`src/rtl/kanagawa_sim_multi_channel_concurrency_pipeline.sv`:
```
// Round-robin arbiter feeding a stallable fixed-latency delay line, with global and per-channel in-flight caps.
// Optional statistics counters are enabled by defining KANAGAWA_SIM_MCP_STATS_EN.
module kanagawa_sim_multi_channel_concurrency_pipeline #(
    parameter int NUM_CHANNELS    = 4,
    parameter int DATA_WIDTH      = 32,
    parameter int MAX_CONCURRENCY = 8,
    parameter int MAX_PER_CHANNEL = 0,
    parameter int LATENCY         = 8,
    localparam int CHAN_W         = (NUM_CHANNELS > 1) ? $clog2(NUM_CHANNELS) : 1
) (
    input  logic                             clk,
    input  logic                             rst,
    input  logic [NUM_CHANNELS-1:0]          valid_in,
    input  logic [NUM_CHANNELS*DATA_WIDTH-1:0] data_in,
    output logic [NUM_CHANNELS-1:0]          ready_out,
    output logic                             valid_out,
    output logic [DATA_WIDTH-1:0]            data_out,
    output logic [CHAN_W-1:0]                chan_out,
    input  logic                             ready_in,
    input  logic                             ack_in,
    input  logic [CHAN_W-1:0]                ack_chan_in,
    output logic [31:0]                      stat_accepted_out,
    output logic [31:0]                      stat_cap_stall_out
);

    localparam int CAP_MAX = (MAX_CONCURRENCY > LATENCY) ? MAX_CONCURRENCY : LATENCY;
    localparam int CNT_W   = $clog2(CAP_MAX + 1) + 1;
    localparam logic [CNT_W-1:0] GLOBAL_CAP = CNT_W'(MAX_CONCURRENCY);
    localparam logic [CNT_W-1:0] CHAN_CAP   = CNT_W'(MAX_PER_CHANNEL);

    if (NUM_CHANNELS < 1) begin : g_err_chan
        $error("NUM_CHANNELS must be >= 1");
    end
    if (LATENCY < 1) begin : g_err_lat
        $error("LATENCY must be >= 1");
    end
    if (MAX_CONCURRENCY != 0 && LATENCY < MAX_CONCURRENCY) begin : g_err_cap
        $error("LATENCY must be >= MAX_CONCURRENCY");
    end

    logic [CHAN_W-1:0]       rr_q, rr_d;
    logic [CNT_W-1:0]        total_q, total_d;
    logic [CNT_W-1:0]        cnt_q [NUM_CHANNELS];
    logic [CNT_W-1:0]        cnt_d [NUM_CHANNELS];
    logic [LATENCY-1:0]      vld_q, vld_d;
    logic [CHAN_W-1:0]       chan_q [LATENCY];
    logic [CHAN_W-1:0]       chan_d [LATENCY];
    logic [DATA_WIDTH-1:0]   data_q [LATENCY];
    logic [DATA_WIDTH-1:0]   data_d [LATENCY];
    logic [NUM_CHANNELS-1:0] eligible, grant;
    logic [CHAN_W-1:0]       grant_idx, ack_idx;
    logic                    global_ok, ack_ok, ack_bad, accept;

    always_comb begin
        global_ok = (MAX_CONCURRENCY == 0) || (total_q < GLOBAL_CAP);
        for (int i = 0; i < NUM_CHANNELS; i++) begin
            eligible[i] = valid_in[i] & ready_in & ~rst & global_ok &
                          ((MAX_PER_CHANNEL == 0) || (cnt_q[i] < CHAN_CAP));
        end
        // Walk downward so the channel closest to rr_q is the last, winning, assignment.
        grant     = '0;
        grant_idx = '0;
        for (int k = NUM_CHANNELS - 1; k >= 0; k--) begin
            if (eligible[(int'(rr_q) + k) % NUM_CHANNELS]) begin
                grant     = '0;
                grant[(int'(rr_q) + k) % NUM_CHANNELS] = 1'b1;
                grant_idx = CHAN_W'((int'(rr_q) + k) % NUM_CHANNELS);
            end
        end
        accept = |grant;
    end

    always_comb begin
        ack_idx = (int'(ack_chan_in) < NUM_CHANNELS) ? ack_chan_in : '0;
        ack_ok  = ack_in & ~rst & (int'(ack_chan_in) < NUM_CHANNELS) && (cnt_q[ack_idx] != '0);
        ack_bad = ack_in & ~rst & ~ack_ok;

        total_d = total_q;
        if (accept && !ack_ok) begin
            total_d = total_q + CNT_W'(1);
        end else if (!accept && ack_ok && total_q != '0) begin
            total_d = total_q - CNT_W'(1);
        end

        for (int i = 0; i < NUM_CHANNELS; i++) begin
            cnt_d[i] = cnt_q[i];
            if (grant[i] && !(ack_ok && int'(ack_idx) == i)) begin
                cnt_d[i] = cnt_q[i] + CNT_W'(1);
            end else if (!grant[i] && ack_ok && int'(ack_idx) == i) begin
                cnt_d[i] = cnt_q[i] - CNT_W'(1);
            end
        end

        rr_d = rr_q;
        if (accept) begin
            rr_d = (int'(grant_idx) == NUM_CHANNELS - 1) ? '0 : grant_idx + CHAN_W'(1);
        end
    end

    // The whole line, output stage included, holds while the consumer is not ready.
    always_comb begin
        vld_d  = vld_q;
        chan_d = chan_q;
        data_d = data_q;
        if (ready_in) begin
            for (int s = LATENCY - 1; s >= 1; s--) begin
                vld_d[s]  = vld_q[s-1];
                chan_d[s] = chan_q[s-1];
                data_d[s] = data_q[s-1];
            end
            vld_d[0]  = accept;
            chan_d[0] = grant_idx;
            data_d[0] = data_in[grant_idx*DATA_WIDTH +: DATA_WIDTH];
        end
    end

    always_ff @(posedge clk) begin
        if (rst) begin
            rr_q    <= '0;
            total_q <= '0;
            vld_q   <= '0;
            for (int i = 0; i < NUM_CHANNELS; i++) begin
                cnt_q[i] <= '0;
            end
        end else begin
            rr_q    <= rr_d;
            total_q <= total_d;
            vld_q   <= vld_d;
            cnt_q   <= cnt_d;
        end
        chan_q <= chan_d;
        data_q <= data_d;
    end

`ifndef SYNTHESIS
    always_ff @(posedge clk) begin
        if (ack_bad) begin
            $error("%m underflow");
        end
    end
`endif

    assign ready_out = grant;
    assign valid_out = vld_q[LATENCY-1] & ~rst;
    assign data_out  = data_q[LATENCY-1];
    assign chan_out  = chan_q[LATENCY-1];

`ifdef KANAGAWA_SIM_MCP_STATS_EN
    logic [31:0]      stat_acc_q, stat_acc_d, stat_stall_q, stat_stall_d;
    logic [CNT_W-1:0] peak_q, peak_d;

    always_comb begin
        stat_acc_d   = stat_acc_q + (accept ? 32'd1 : 32'd0);
        stat_stall_d = stat_stall_q + ((ready_in && |valid_in && !accept) ? 32'd1 : 32'd0);
        peak_d       = (total_d > peak_q) ? total_d : peak_q;
    end

    always_ff @(posedge clk) begin
        if (rst) begin
            stat_acc_q   <= '0;
            stat_stall_q <= '0;
            peak_q       <= '0;
        end else begin
            stat_acc_q   <= stat_acc_d;
            stat_stall_q <= stat_stall_d;
            peak_q       <= peak_d;
        end
    end

    final $display("%m accepted=%0d cap_stalls=%0d peak_total=%0d", stat_acc_q, stat_stall_q, peak_q);

    assign stat_accepted_out  = stat_acc_q;
    assign stat_cap_stall_out = stat_stall_q;
`else
    assign stat_accepted_out  = 32'd0;
    assign stat_cap_stall_out = 32'd0;
`endif

endmodule

```
`config.mk`:
```
export PLATFORM = asap7
export DESIGN_NAME = kanagawa_sim_multi_channel_concurrency_pipeline
export DESIGN_NICKNAME = d
export VERILOG_FILES = /design/src/rtl/kanagawa_sim_multi_channel_concurrency_pipeline.sv
export SDC_FILE = /design/constraint.sdc
export NUM_CORES = 1
export LEC_CHECK = 0
export ABC_CLOCK_PERIOD_IN_PS = 670
export CORE_ASPECT_RATIO = 0.8
export CORE_MARGIN = 1.5
export CORE_UTILIZATION = 42
export CORNER = WC
export DETAILED_ROUTE_END_ITERATION = 8
export DONT_BUFFER_PORTS = 1
export HOLD_SLACK_MARGIN = 5.0
export PLACE_DENSITY_LB_ADDON = 0.1
export SLEW_MARGIN = 0
export SYNTH_ARGS = -nofsm -noshare
export SYNTH_HDL_FRONTEND = slang
export SYNTH_SLANG_ARGS = --single-unit
```
`constraint.sdc`:
```
# times in ps, capacitances in fF
create_clock -name clk -period 670 [get_ports clk]
set_input_delay 0 -clock clk [delete_from_list [all_inputs] [get_ports clk]]
set_output_delay 0 -clock clk [all_outputs]
set_load 3 [all_outputs]
```
Yosys cells after proc, flatten, opt, wreduce, memory -nomap -nowiden
Index checks and enable logic that the tools add are counted.
Widths: inputs -> output; s select.
- output and inout bits: 103
- register bits: 307
- input bits: 138
- word-level logic and storage cells: 158
- $lt $le $gt $ge: 10
- reduce and logical (&&, ||, !) cells: 46
- muxes and demuxes: 41
- bitwise logic cells: 19
- add/sub/neg operators: 14
- shift-type cells: 1
- equality and inequality tests: 4
- operator list (kind ; number):
    $shiftx 128x8->32 ; 1
    $mux 5 ; 12
    $add 5x1->5 const B ; 5
    $sub 5x1->5 const B ; 5
    $logic_and 1x1->1 ; 24
    $mux 4 ; 4
    $and 1x1->1 ; 14
    $lt 3x4->1 const B ; 3
    $mux 1 ; 11
    $bmux 5 s2 ; 1
    $logic_not 1->1 ; 10
    $mux 2 ; 5
    $reduce_bool 2->1 ; 5
    $reduce_bool 5->1 ; 2
    $ge 3x1->1 const B ; 3
    $bmux 1 s2 ; 4
    $demux 1 s2 ; 4
    $reduce_or 2->1 ; 3
    $lt 5x4->1 const B ; 1
    $add 2x1->2 const B ; 2
    $add 2x2->2 const B ; 2
    $eq 2x1->1 const B ; 2
    $eq 2x2->1 const B ; 2
    $reduce_or 4->1 ; 1
    7 further kinds ; 9

Logic depth before layout (Yosys ltp)
Gate-level depths: netlist (run 1).
- depth in word-level cells: 17
- gate-level depth with buffers: 16
- gate-level depth less buffers: 15

Worst setup path before layout (run 1)
Ideal clock, no wire load.
- path type: register -> register
- start: reg total_q[3]
- end: reg cnt_q[4] in the netlist's numbering
- path slack: -74.8 ps
- arrival: 736.1 ps
- data required time: 661.4 ps
- cell stages (with the launch flop): 16
- buffers on the path: 0
- period minus slack after synthesis: 744.8 ps
- cell sequence: DFFHQNx1 -> INVx1 -> OR5x1 -> AO21x1 -> NAND3x1 -> INVx1 -> AND2x2 -> INVx1 -> FAx1 -> INVx1 -> FAx1 -> FAx1 -> AND5x1 -> AO21x1 -> XNOR2x2 -> AND2x2
- word-level cells in the longest chain between the ends: 13
- ends and longest elaborated chain (what ; line ; RTL):
    from (decl) ; 42 ; logic [CNT_W-1:0] total_q, total_d;
    from (signal assigned) ; 127 ; total_q <= total_d;
    $lt 5x4->1 (*) ; 55 ; global_ok = (MAX_CONCURRENCY == 0) || (total_q < GLOBAL_CAP);
    $and 1x1->1 ; 57 ; eligible[i] = valid_in[i] & ready_in & ~rst & global_ok &
    $bmux 1 s2 ; 64 ; if (eligible[(int'(rr_q) + k) % NUM_CHANNELS]) begin
    $mux 1 (implied by the code) (2 in a row) ; 64 ;
    $mux 4 (3 in a row) ; 64 ;
    $mux 4 (*) ; 64 ;
    via ready_out[3] ; 15 ; output logic [NUM_CHANNELS-1:0] ready_out,
    $logic_not 1->1 ; 89 ; end else if (!grant[i] && ack_ok && int'(ack_idx) == i) begin
    $logic_and 1x1->1 (2 in a row) ; 89 ;
    $reduce_bool 2->1 (no source line) ; -- ;
    to (signal assigned) ; 129 ; cnt_q <= cnt_d;
    to (decl) ; 43 ; logic [CNT_W-1:0] cnt_q [NUM_CHANNELS];
The timed path passes the listed nets; every way through them passes the cells marked *. The select of a mux whose other input is x is not followed.
A chain may end at the register's enable or synchronous reset.

Worst setup path in the final report (run 1)
- start: reg total_q[4]
- end: reg cnt_q[4] in the netlist's numbering
- word-level cells in the longest chain between the ends: 13
- ends and longest elaborated chain (what ; line):
    $lt 5x4->1 (*) ; 55
    $and 1x1->1 ; 57
    $bmux 1 s2 ; 64
    $mux 1 (implied by the code) (2 in a row) ; 64
    $mux 4 (3 in a row) ; 64
    $mux 4 (*) ; 64
    $logic_not 1->1 ; 89
    $logic_and 1x1->1 (2 in a row) ; 89
    $reduce_bool 2->1 (no source line) ; --
Every way passes the cells marked *; elsewhere a longest branch is shown, timed or not. The select of a mux whose other input is x is not followed.

==> run_results.csv, run 1 <==
group,metric,value,unit
run_status,status,"finished, final reports clean",
global_routing,grt_pass1_vias,11900,
logic_synthesis,netlist_instances,1643,
global_routing,track_usage,0.0705,
hold_path,hp-start,"ack_chan_in[0]",
routing,wl_per_cell,1.82,microns
run,max_cap_viol_count,0,
floorplanning,core-area,474,sq um
sta,hold_ws,12.0,ps
cells_and_area,finalNonFillerCells,2083,
setup_path,cp_data_required_time,791,ps
sta,rsz0062_at_grt,"yes",
hold_path,hold_class,"in2reg",
cts,clockBufferDepth,3,
global_routing,grt_overflow_total,0,
sta,tightest_slew,257,ps
logic_synthesis,synthArstFlopShare,0,
floorplanning,die_h,22.6,microns
sta,period_needed,659,ps
logic_synthesis,synth_ff_type,"DFFHQNx1",
setup_path,startpoint_type,"flip-flop",
logic_synthesis,avgSynthCellArea,0.122,sq um
routing,num_vias,13200,
placement,hpwlAfterDp,2330,microns
setup_path,arrival,780,ps
cells_and_area,n_antenna_cell,0,
cts,cts_sinks,307,
routing,drc,0,
logic_synthesis,synth_cell_types,41,
cts,cts_tree,"built",
cells_and_area,final_nets,2074,
cts,path_clk_slew,23,ps
cells_and_area,final_util,0.489,
logic_synthesis,synthTopCellsByArea,"DFFHQNx1 (45%), OA21x2 (12%), NAND2x1 (11%), BUFx2 (6.9%), INVx1 (6.8%)",
routing,drt-initial-drc-count,313,
logic_synthesis,netlist.area_leader.share,0.445,
setup_path,crit_type,"reg2reg",
logic_synthesis,yosys.area.top_type,"DFFHQNx1",
placement,gp_congestion,0.542,
routing,ant_nets,0,
floorplanning,initial_core_util,0.424,
sta,drv_slew,0,
logic_synthesis,synth_area,201,sq um
logic_synthesis,yosysSeqAreaShare,0.445,
logic_synthesis,synth_common_cells,"INVx1 (314), DFFHQNx1 (307), NAND2x1 (256)",
cells_and_area,ff_latch_area,89.5,sq um
routing,vias_per_cell,6.34,
cts,cts_buffers,19,
floorplanning,die-area,620,sq um
setup_path,path_max_fanout,5,
floorplanning,io_pins,241,
placement,dp.cells,1683,
cells_and_area,multi_input_area,82.6,sq um
floorplanning,die_x,27.5,microns
logic_synthesis,ys_ff_latch,307,
cells_and_area,n_fill_cell,2392,
logic_synthesis,yosysWarnings,1,
placement,io_buffer_count,0,
pwr,p_leak,2670,nW
routing,dr.pass1.iters,4,
cells_and_area,drive_gt1_frac,0.428,
pwr,vdd_drop_max,1.91,mV
sta,fin_skew,13.9,ps
sta,fmax,1520,MHz
global_routing,grt_max_degree,86,
setup_path,timing.rr.start,"total_q[4]",
routing,wirelength,3790,microns
sta,hold_violations,0,
setup_path,crit_start,"total_q[4]",
pwr,power.density,5800,mW/mm^2
sta,setup_viol,0,
cts,htreeDepth,1,
cts,cts_root_buffer,"BUFx8",
sta,min_period_over_period,0.984,
sta,maxSlewHeadroom,0.196,
logic_synthesis,yosys.cell_count.top_type,"INVx1",
setup_path,end_kind,"flip-flop",
global_routing,grt_pass1_wl,5930,microns
cells_and_area,area_growth,15.3,%
cts,clock_latency,130,ps
floorplanning,std_cell_rows,72,
==> layout make-up <==
cell class / count / area share
clock buffer: 28 / 0.0348
clock inverter: 5 / 0.00333
inverter: 316 / 0.0600
multi-input combinational: 818 / 0.356
sequential: 307 / 0.386
tap: 144 / 0.0181
tie: 64 / 0.0121
timing repair buffer: 401 / 0.130
==> final timing paths <==
kind                end  slack (ps)  cells past startpoint
max            cnt_q[4]          11                     15
min            cnt_q[8]          12                      6
max reg2reg    cnt_q[4]          11                     15
min reg2reg  chan_q[15]          80                      1
==> metal layers <==
metal	up-vias	routed length, microns	global-route usage
M7	-	0	0
M6	0	1	0
M5	4	201	0.0213
M4	206	351	0.0271
M3	663	1490	0.117
M2	6825	1750	0.183
M1	5512	-	-
==> per-stage QoR <==
stage          setup slack, ps  area [sq um]  TNS, ps  total power (W)
6_report                  10.6           232        0          0.00135
5_1_grt                  -6.82           232    -6.82          0.00139
4_1_cts                   5.92           230        0          0.00135
3_5_place_dp              12.6           196        0         0.000952
3_3_place_gp              16.3           196        0         0.000950
2_1_floorplan            -21.4           204    -21.4         0.000937
==> critical path, cell delays in order, from the launching register on <==
cell	delay [ps]
DFFHQNx1	92
NAND2x2	24
OR5x1	79
AO21x1	43
NAND3x1	29
INVx2	19
AND2x4	36
INVx4	15
FAx1	23
INVx1	27
FAx1	38
FAx1	48
AND5x1	68
AO21x1	28
XNOR2x2	52
AND2x2	29
==> cells in the final DEF, fill, tap and decap left out, drive strengths merged, types with 13 or more instances in the layout <==
cell | netlist | layout
DFFHQN | 307 | 307
OA222 | 32 | 32
AO21 | 76 | 76
TIELO | 1 | 64
INV | 316 | 320
NAND2 | 257 | 257
BUF | 201 | 429
AND2 | 80 | 80
OA211 | 15 | 15
OA21 | 245 | 245
NOR2 | 13 | 13
==> logic make-up (layout without fill, tap and decap cells) <==
| group | Yosys count | after routing | synth area share |
|---|---|---|---|
| AO/OA/AOI/OAI | 395 | 395 | 0.211 |
| XOR/XNOR | 10 | 10 | 0.00805 |
| adder cells (fa/ha/maj) | 11 | 11 | 0.0104 |
| buffers and inverters | 517 | 750 | 0.144 |
| flip-flops | 307 | 307 | 0.445 |
| other | 1 | 64 | 0.000218 |
| AND/OR/NAND/NOR | 402 | 402 | 0.181 |
==> registers in the layout, summed over array words and instances (netlist names) <==
| name | count |
|---|---|
| total_q | 5 |
| data_out | 32 |
| data_q | 224 |
| rr_q | 2 |
| chan_out | 2 |
| chan_q | 14 |
| cnt_q | 20 |
| vld_q | 8 |
==> power by group <==
part / switching [W] / leakage (nW) / internal, W
Clock: 0.000153 / 185 / 0.000205
Combinational: 0.000154 / 1500 / 0.000191
Sequential: 0.0000603 / 986 / 0.000579
==> what timing repair did <==
item,in CTS,in global routing
setup buffers,0,2
setup endpoints to repair,0,35
hold endpoints to repair,72,12
resized for setup,0,7
hold buffers,344,21
No activity file was read; power rests on OpenSTA's default activity.
==> run 2, diff against run 1 <==
--- a/config.mk
+++ b/config.mk
@@ -7,7 +7,6 @@
 export LEC_CHECK = 0
 export ABC_CLOCK_PERIOD_IN_PS = 670
 export CORE_ASPECT_RATIO = 0.8
-export CORE_MARGIN = 1.5
 export CORE_UTILIZATION = 42
 export CORNER = WC
 export DETAILED_ROUTE_END_ITERATION = 8
==> run_results.csv, run 2 (synthesized netlist as in run 1, its figures left out) <==
group,metric,value,unit
setup_path,startpoint_type,"flip-flop",
global_routing,grt_max_degree,180,
cts,cts_root_buffer,"BUFx8",
placement,gp_congestion,0.546,
routing,ant_nets,0,
cells_and_area,top_register,"data_q",
routing,wl_m4,306,microns
routing,wl_per_cell,1.76,microns
sta,hold_violations,0,
sta,tightest_slew,374,ps
floorplanning,die_x,26.5,microns
cells_and_area,area_growth,13.5,%
sta,maxSlewHeadroom,-0.169,
cts,clock_latency,125,ps
placement,hpwlAfterDp,2190,microns
routing,wl_m2,1680,microns
floorplanning,die_h,21.6,microns
placement,io_buffer_count,0,
routing,drt-initial-drc-count,316,
floorplanning,core-area,474,sq um
hold_path,hold_class,"in2reg",
cells_and_area,n_antenna_cell,0,
global_routing,grt_pass1_wl,5700,microns
setup_path,end_kind,"flip-flop",
setup_path,path_max_fanout,68,
setup_path,timing.rr.start,"total_q[4]",
cells_and_area,final_nets,2022,
run_status,status,"finished, violations left",
setup_path,worst-r2r-setup-slack,17,ps
sta,setup_tns,0,ps
sta,setup_viol,0,
sta,drv_slew,75,
run_status,violations,"slew limit",
cells_and_area,n_fill_cell,2375,
cts,cts_tree,"built",
routing,wirelength,3580,microns
cells_and_area,drive_gt1_frac,0.412,
run,max_cap_viol_count,0,
setup_path,cp_data_required_time,775,ps
sta,rsz0062_at_grt,"yes",
setup_path,r2r_end,"data_q[243]",
routing,wl_m3,1410,microns
global_routing,track_usage,0.0739,
hold_path,hold_depth,7,
floorplanning,io_pins,241,
setup_path,arrival,758,ps
global_routing,grt_pass1_vias,11800,
floorplanning,std_cell_rows,72,
cells_and_area,largest_reg_flops,224,
routing,dr.pass1.iters,4,
cells_and_area,final_common_cell,"BUFx2",
placement,dp.cells,1677,
global_routing,grt_overflow_total,0,
hold_path,hold_end,"cnt_q[9]",
routing,vias_per_cell,6.32,
pwr,p_leak,2620,nW
pwr,vdd_drop_max,1.78,mV
sta,min_period_over_period,0.975,
cts,cts_buffers,19,
cells_and_area,final_util,0.481,
setup_path,crit_type,"reg2reg",
floorplanning,initial_core_util,0.424,
cells_and_area,final_cell_mix,"BUFx2 (340), INVx1 (311), DFFHQNx1 (307)",
sta,fmax,1530,MHz
cts,cts_sinks,307,
cts,htreeDepth,1,
setup_path,ff2ff_path_depth,11,
pwr,power.density,5790,mW/mm^2
cells_and_area,finalNonFillerCells,2030,
routing,num_vias,12800,
floorplanning,die-area,571,sq um
cts,clockBufferDepth,3,
sta,fin_skew,10.5,ps
hold_path,hp-start,"ready_in",
cts,path_clk_slew,23,ps
routing,drc,0,
sta,period_needed,653,ps
-- run 2: changes by cell type in the layout (fill, tap and decap cells not counted), sizes merged --
| cell | previous run | this run |
|---|---|---|
| BUF | 429 | 377 |
| INV | 320 | 319 |
-- run 2: metrics by stage --
step | power [W] | instance area, sq um | hold WS, ps | worst slack, ps
after CTS | 0.00133 | 227 | 5.30 | 6.78
after floorplan | 0.000937 | 204 | 45.5 | -21.4
after detailed placement | 0.000952 | 196 | -6.24 | 11.7
after global routing | 0.00137 | 228 | 7.09 | -2.81
final | 0.00132 | 228 | 9.37 | 16.9
after global placement | 0.000949 | 196 | -6.48 | 16.6
-- run 2: final cells by class --
| class | instances | area [sq um] | area share |
|---|---|---|---|
| clock buffer | 28 | 7.48 | 0.0328 |
| clock inverter | 4 | 0.671 | 0.00294 |
| inverter | 316 | 13.9 | 0.0610 |
| multi-input combinational | 818 | 82.6 | 0.362 |
| sequential | 307 | 89.5 | 0.392 |
| tap | 144 | 4.20 | 0.0184 |
| tie | 64 | 2.80 | 0.0123 |
| timing repair buffer | 349 | 27.1 | 0.119 |
-- run 2: layer usage --
layer,vias up,track usage,part of all wire
M5,0,0.0224,0.051
M3,596,0.123,0.39
M2,6629,0.194,0.47
M6,0,0,0
M1,5407,-,-
M7,-,0,0
M4,194,0.0263,0.086
-- run 2: how the worst max path moves through the flow --
stage / start / to / slack, ps / cells after the start
6_report: total_q[4] / data_q[243] / 17 / 11
5_1_grt: total_q[4] / cnt_q[4] / -3 / 15
4_1_cts: total_q[4] / cnt_q[4] / 7 / 15
3_5_place_dp: total_q[4] / cnt_q[4] / 12 / 15
3_3_place_gp: total_q[4] / cnt_q[4] / 17 / 15
2_1_floorplan: total_q[3] / cnt_q[4] / -21 / 15
-- run 2: worst max-delay path, stage by stage (launching register included) --
cell and delay (ps):
DFFHQNx1 91, NAND2x2 24, OR5x1 85, BUFx2 41, AO21x1 44, NAND3x2 34, BUFx4f 86, AND2x2 64
AO21x1 28, BUFx2 28, OA222x2 47, BUFx2 30
-- run 2: timing repair --
item	CTS	global route
hold endpoints to repair	148	0
hold buffers	316	0
setup buffers	0	4
resized for setup	0	3
endpoints found under the setup margin	0	35
-- run 2: report_power, final --
part           switching [W]  internal, W  total (W)
Sequential         0.0000595     0.000579   0.000640
Clock               0.000150     0.000186   0.000337
Combinational       0.000153     0.000190   0.000345
==> run 3, diff against run 2 <==
--- a/config.mk
+++ b/config.mk
@@ -7,7 +7,7 @@
 export LEC_CHECK = 0
 export ABC_CLOCK_PERIOD_IN_PS = 670
 export CORE_ASPECT_RATIO = 0.8
-export CORE_UTILIZATION = 42
+export CORE_UTILIZATION = 36
 export CORNER = WC
 export DETAILED_ROUTE_END_ITERATION = 8
 export DONT_BUFFER_PORTS = 1
==> run_results.csv, run 3 (synthesized netlist as in run 1, its figures left out) <==
group,metric,value,unit
placement,pre_cts_slack,9.17,ps
global_routing,grt_overflow_total,0,
hold_path,hold_depth,3,
run_status,violations,"slew limit",
cells_and_area,n_antenna_cell,0,
hold_path,hp-start,"ready_in",
routing,vias_per_cell,6.14,
run_status,status,"finished, violations left",
pwr,power.density,5750,mW/mm^2
floorplanning,std_cell_rows,77,
cts,cts_buffers,19,
cts,path_clk_slew,23,ps
cells_and_area,area_growth,14.5,%
sta,fmax,1510,MHz
routing,wirelength,3640,microns
routing,drt-initial-drc-count,310,
cts,clock_latency,125,ps
sta,hold_ws,7.67,ps
cells_and_area,largest_reg_flops,224,
cells_and_area,n_fill_cell,2720,
setup_path,arrival,782,ps
setup_path,cp_data_required_time,792,ps
routing,drc,0,
floorplanning,die_x,28.4,microns
global_routing,grt_pass1_vias,11800,
global_routing,grt_max_degree,162,
sta,min_period_over_period,0.985,
sta,period_needed,660,ps
floorplanning,io_pins,241,
sta,maxSlewHeadroom,-0.0170,
cts,cts_tree,"built",
pwr,vdd_drop_max,2.69,mV
cells_and_area,finalNonFillerCells,2091,
setup_path,startpoint_type,"flip-flop",
setup_path,end_kind,"flip-flop",
cts,htreeDepth,1,
cts,clockBufferDepth,3,
placement,gp_congestion,0.547,
sta,tightest_slew,325,ps
setup_path,ff2ff_path_depth,15,
cells_and_area,final_common_cell,"BUFx2",
global_routing,track_usage,0.0650,
hold_path,hold_end,"vld_q[5]",
cells_and_area,top_register,"data_q",
placement,hpwlAfterDp,2250,microns
sta,hold_violations,0,
hold_path,hold_class,"in2reg",
sta,setup_viol,0,
setup_path,worst-r2r-setup-slack,10,ps
floorplanning,initial_core_util,0.367,
setup_path,path_max_fanout,5,
sta,fin_skew,10.5,ps
sta,drv_slew,31,
cells_and_area,drive_gt1_frac,0.416,
floorplanning,core-area,548,sq um
pwr,p_leak,2640,nW
sta,fin_ws,9.88,ps
sta,rsz0062_at_grt,"yes",
run,max_cap_viol_count,0,
routing,wl_per_cell,1.74,microns
global_routing,grt_pass1_wl,5770,microns
cells_and_area,final_nets,2033,
floorplanning,die_h,23.1,microns
routing,dr.pass1.iters,4,
setup_path,timing.rr.start,"total_q[4]",
setup_path,crit_type,"reg2reg",
cts,cts_root_buffer,"BUFx8",
placement,dp.cells,1728,
routing,ant_nets,0,
routing,num_vias,12800,
placement,io_buffer_count,0,
floorplanning,die-area,658,sq um
cts,cts_sinks,307,
sta,setup_tns,0,ps
setup_path,r2r_end,"cnt_q[4]",
cells_and_area,final_cell_mix,"BUFx2 (349), INVx1 (310), DFFHQNx1 (307)",
## run 3: cell types whose count changed in the layout (fill, tap and decap cells not counted), sizes merged
cell	delta
BUF	+13
INV	-1
## run 3: power breakdown
group	internal, W	switching, W	leakage (nW)
registers	0.000580	0.0000592	986
logic	0.000193	0.000153	1480
clock network	0.000187	0.000149	167
## run 3: area by class of cell
type	instances	area, sq um	area share
Multi-Input combinational cell	818	82.6	0.359
Tap cell	193	5.63	0.0244
Inverter	316	13.9	0.0605
Timing Repair Buffer	360	27.7	0.120
Clock inverter	3	0.467	0.00203
Clock buffer	30	7.65	0.0332
Sequential cell	307	89.5	0.389
Tie cell	64	2.80	0.0122
## run 3: how the worst max path moves through the flow
stage | endpoint | startpoint | slack (ps)
floorplan | cnt_q[4] | total_q[3] | -21
global placement | cnt_q[4] | total_q[4] | 12
detailed placement | cnt_q[4] | total_q[4] | 9
CTS | cnt_q[4] | total_q[4] | 6
global route | cnt_q[4] | total_q[4] | -16
finish | cnt_q[4] | total_q[4] | 10
## run 3: through the flow
stage	power (W)	cell area, sq um	util
3_3_place_gp	0.000949	198	0.361
3_5_place_dp	0.000951	198	0.361
5_1_grt	0.00137	230	0.420
6_report	0.00132	230	0.420
2_1_floorplan	0.000937	204	-
4_1_cts	0.00133	230	0.419
## run 3: what timing repair did
action / 4_1_cts / 5_1_grt
setup buffers: 0 / 9
hold buffers: 321 / 0
setup endpoints to repair: 0 / 35
hold endpoints to repair: 307 / 0
## run 3: routing by layer
metal  GRT usage  vias to the layer above  routed length [microns]
M1             -                     5430                        -
M3         0.103                      595                     1400
M6             0                        0                        0
M2         0.177                     6618                     1760
M7             0                        -                        0
M4        0.0230                      200                      291
M5        0.0202                        0                      187
## run 3: worst max-delay path, stage by stage, from the launching register on
cell and delay (ps):
DFFHQNx1 92, NAND2x2 24, OR5x1 79, AO21x1 43, NAND3x1 31, INVx2 19, AND2x4 34, INVx4 12
FAx1 22, INVx1 28, FAx1 39, FAx1 53, AND5x1 70, AO21x1 29, XNOR2x2 53, AND2x2 29
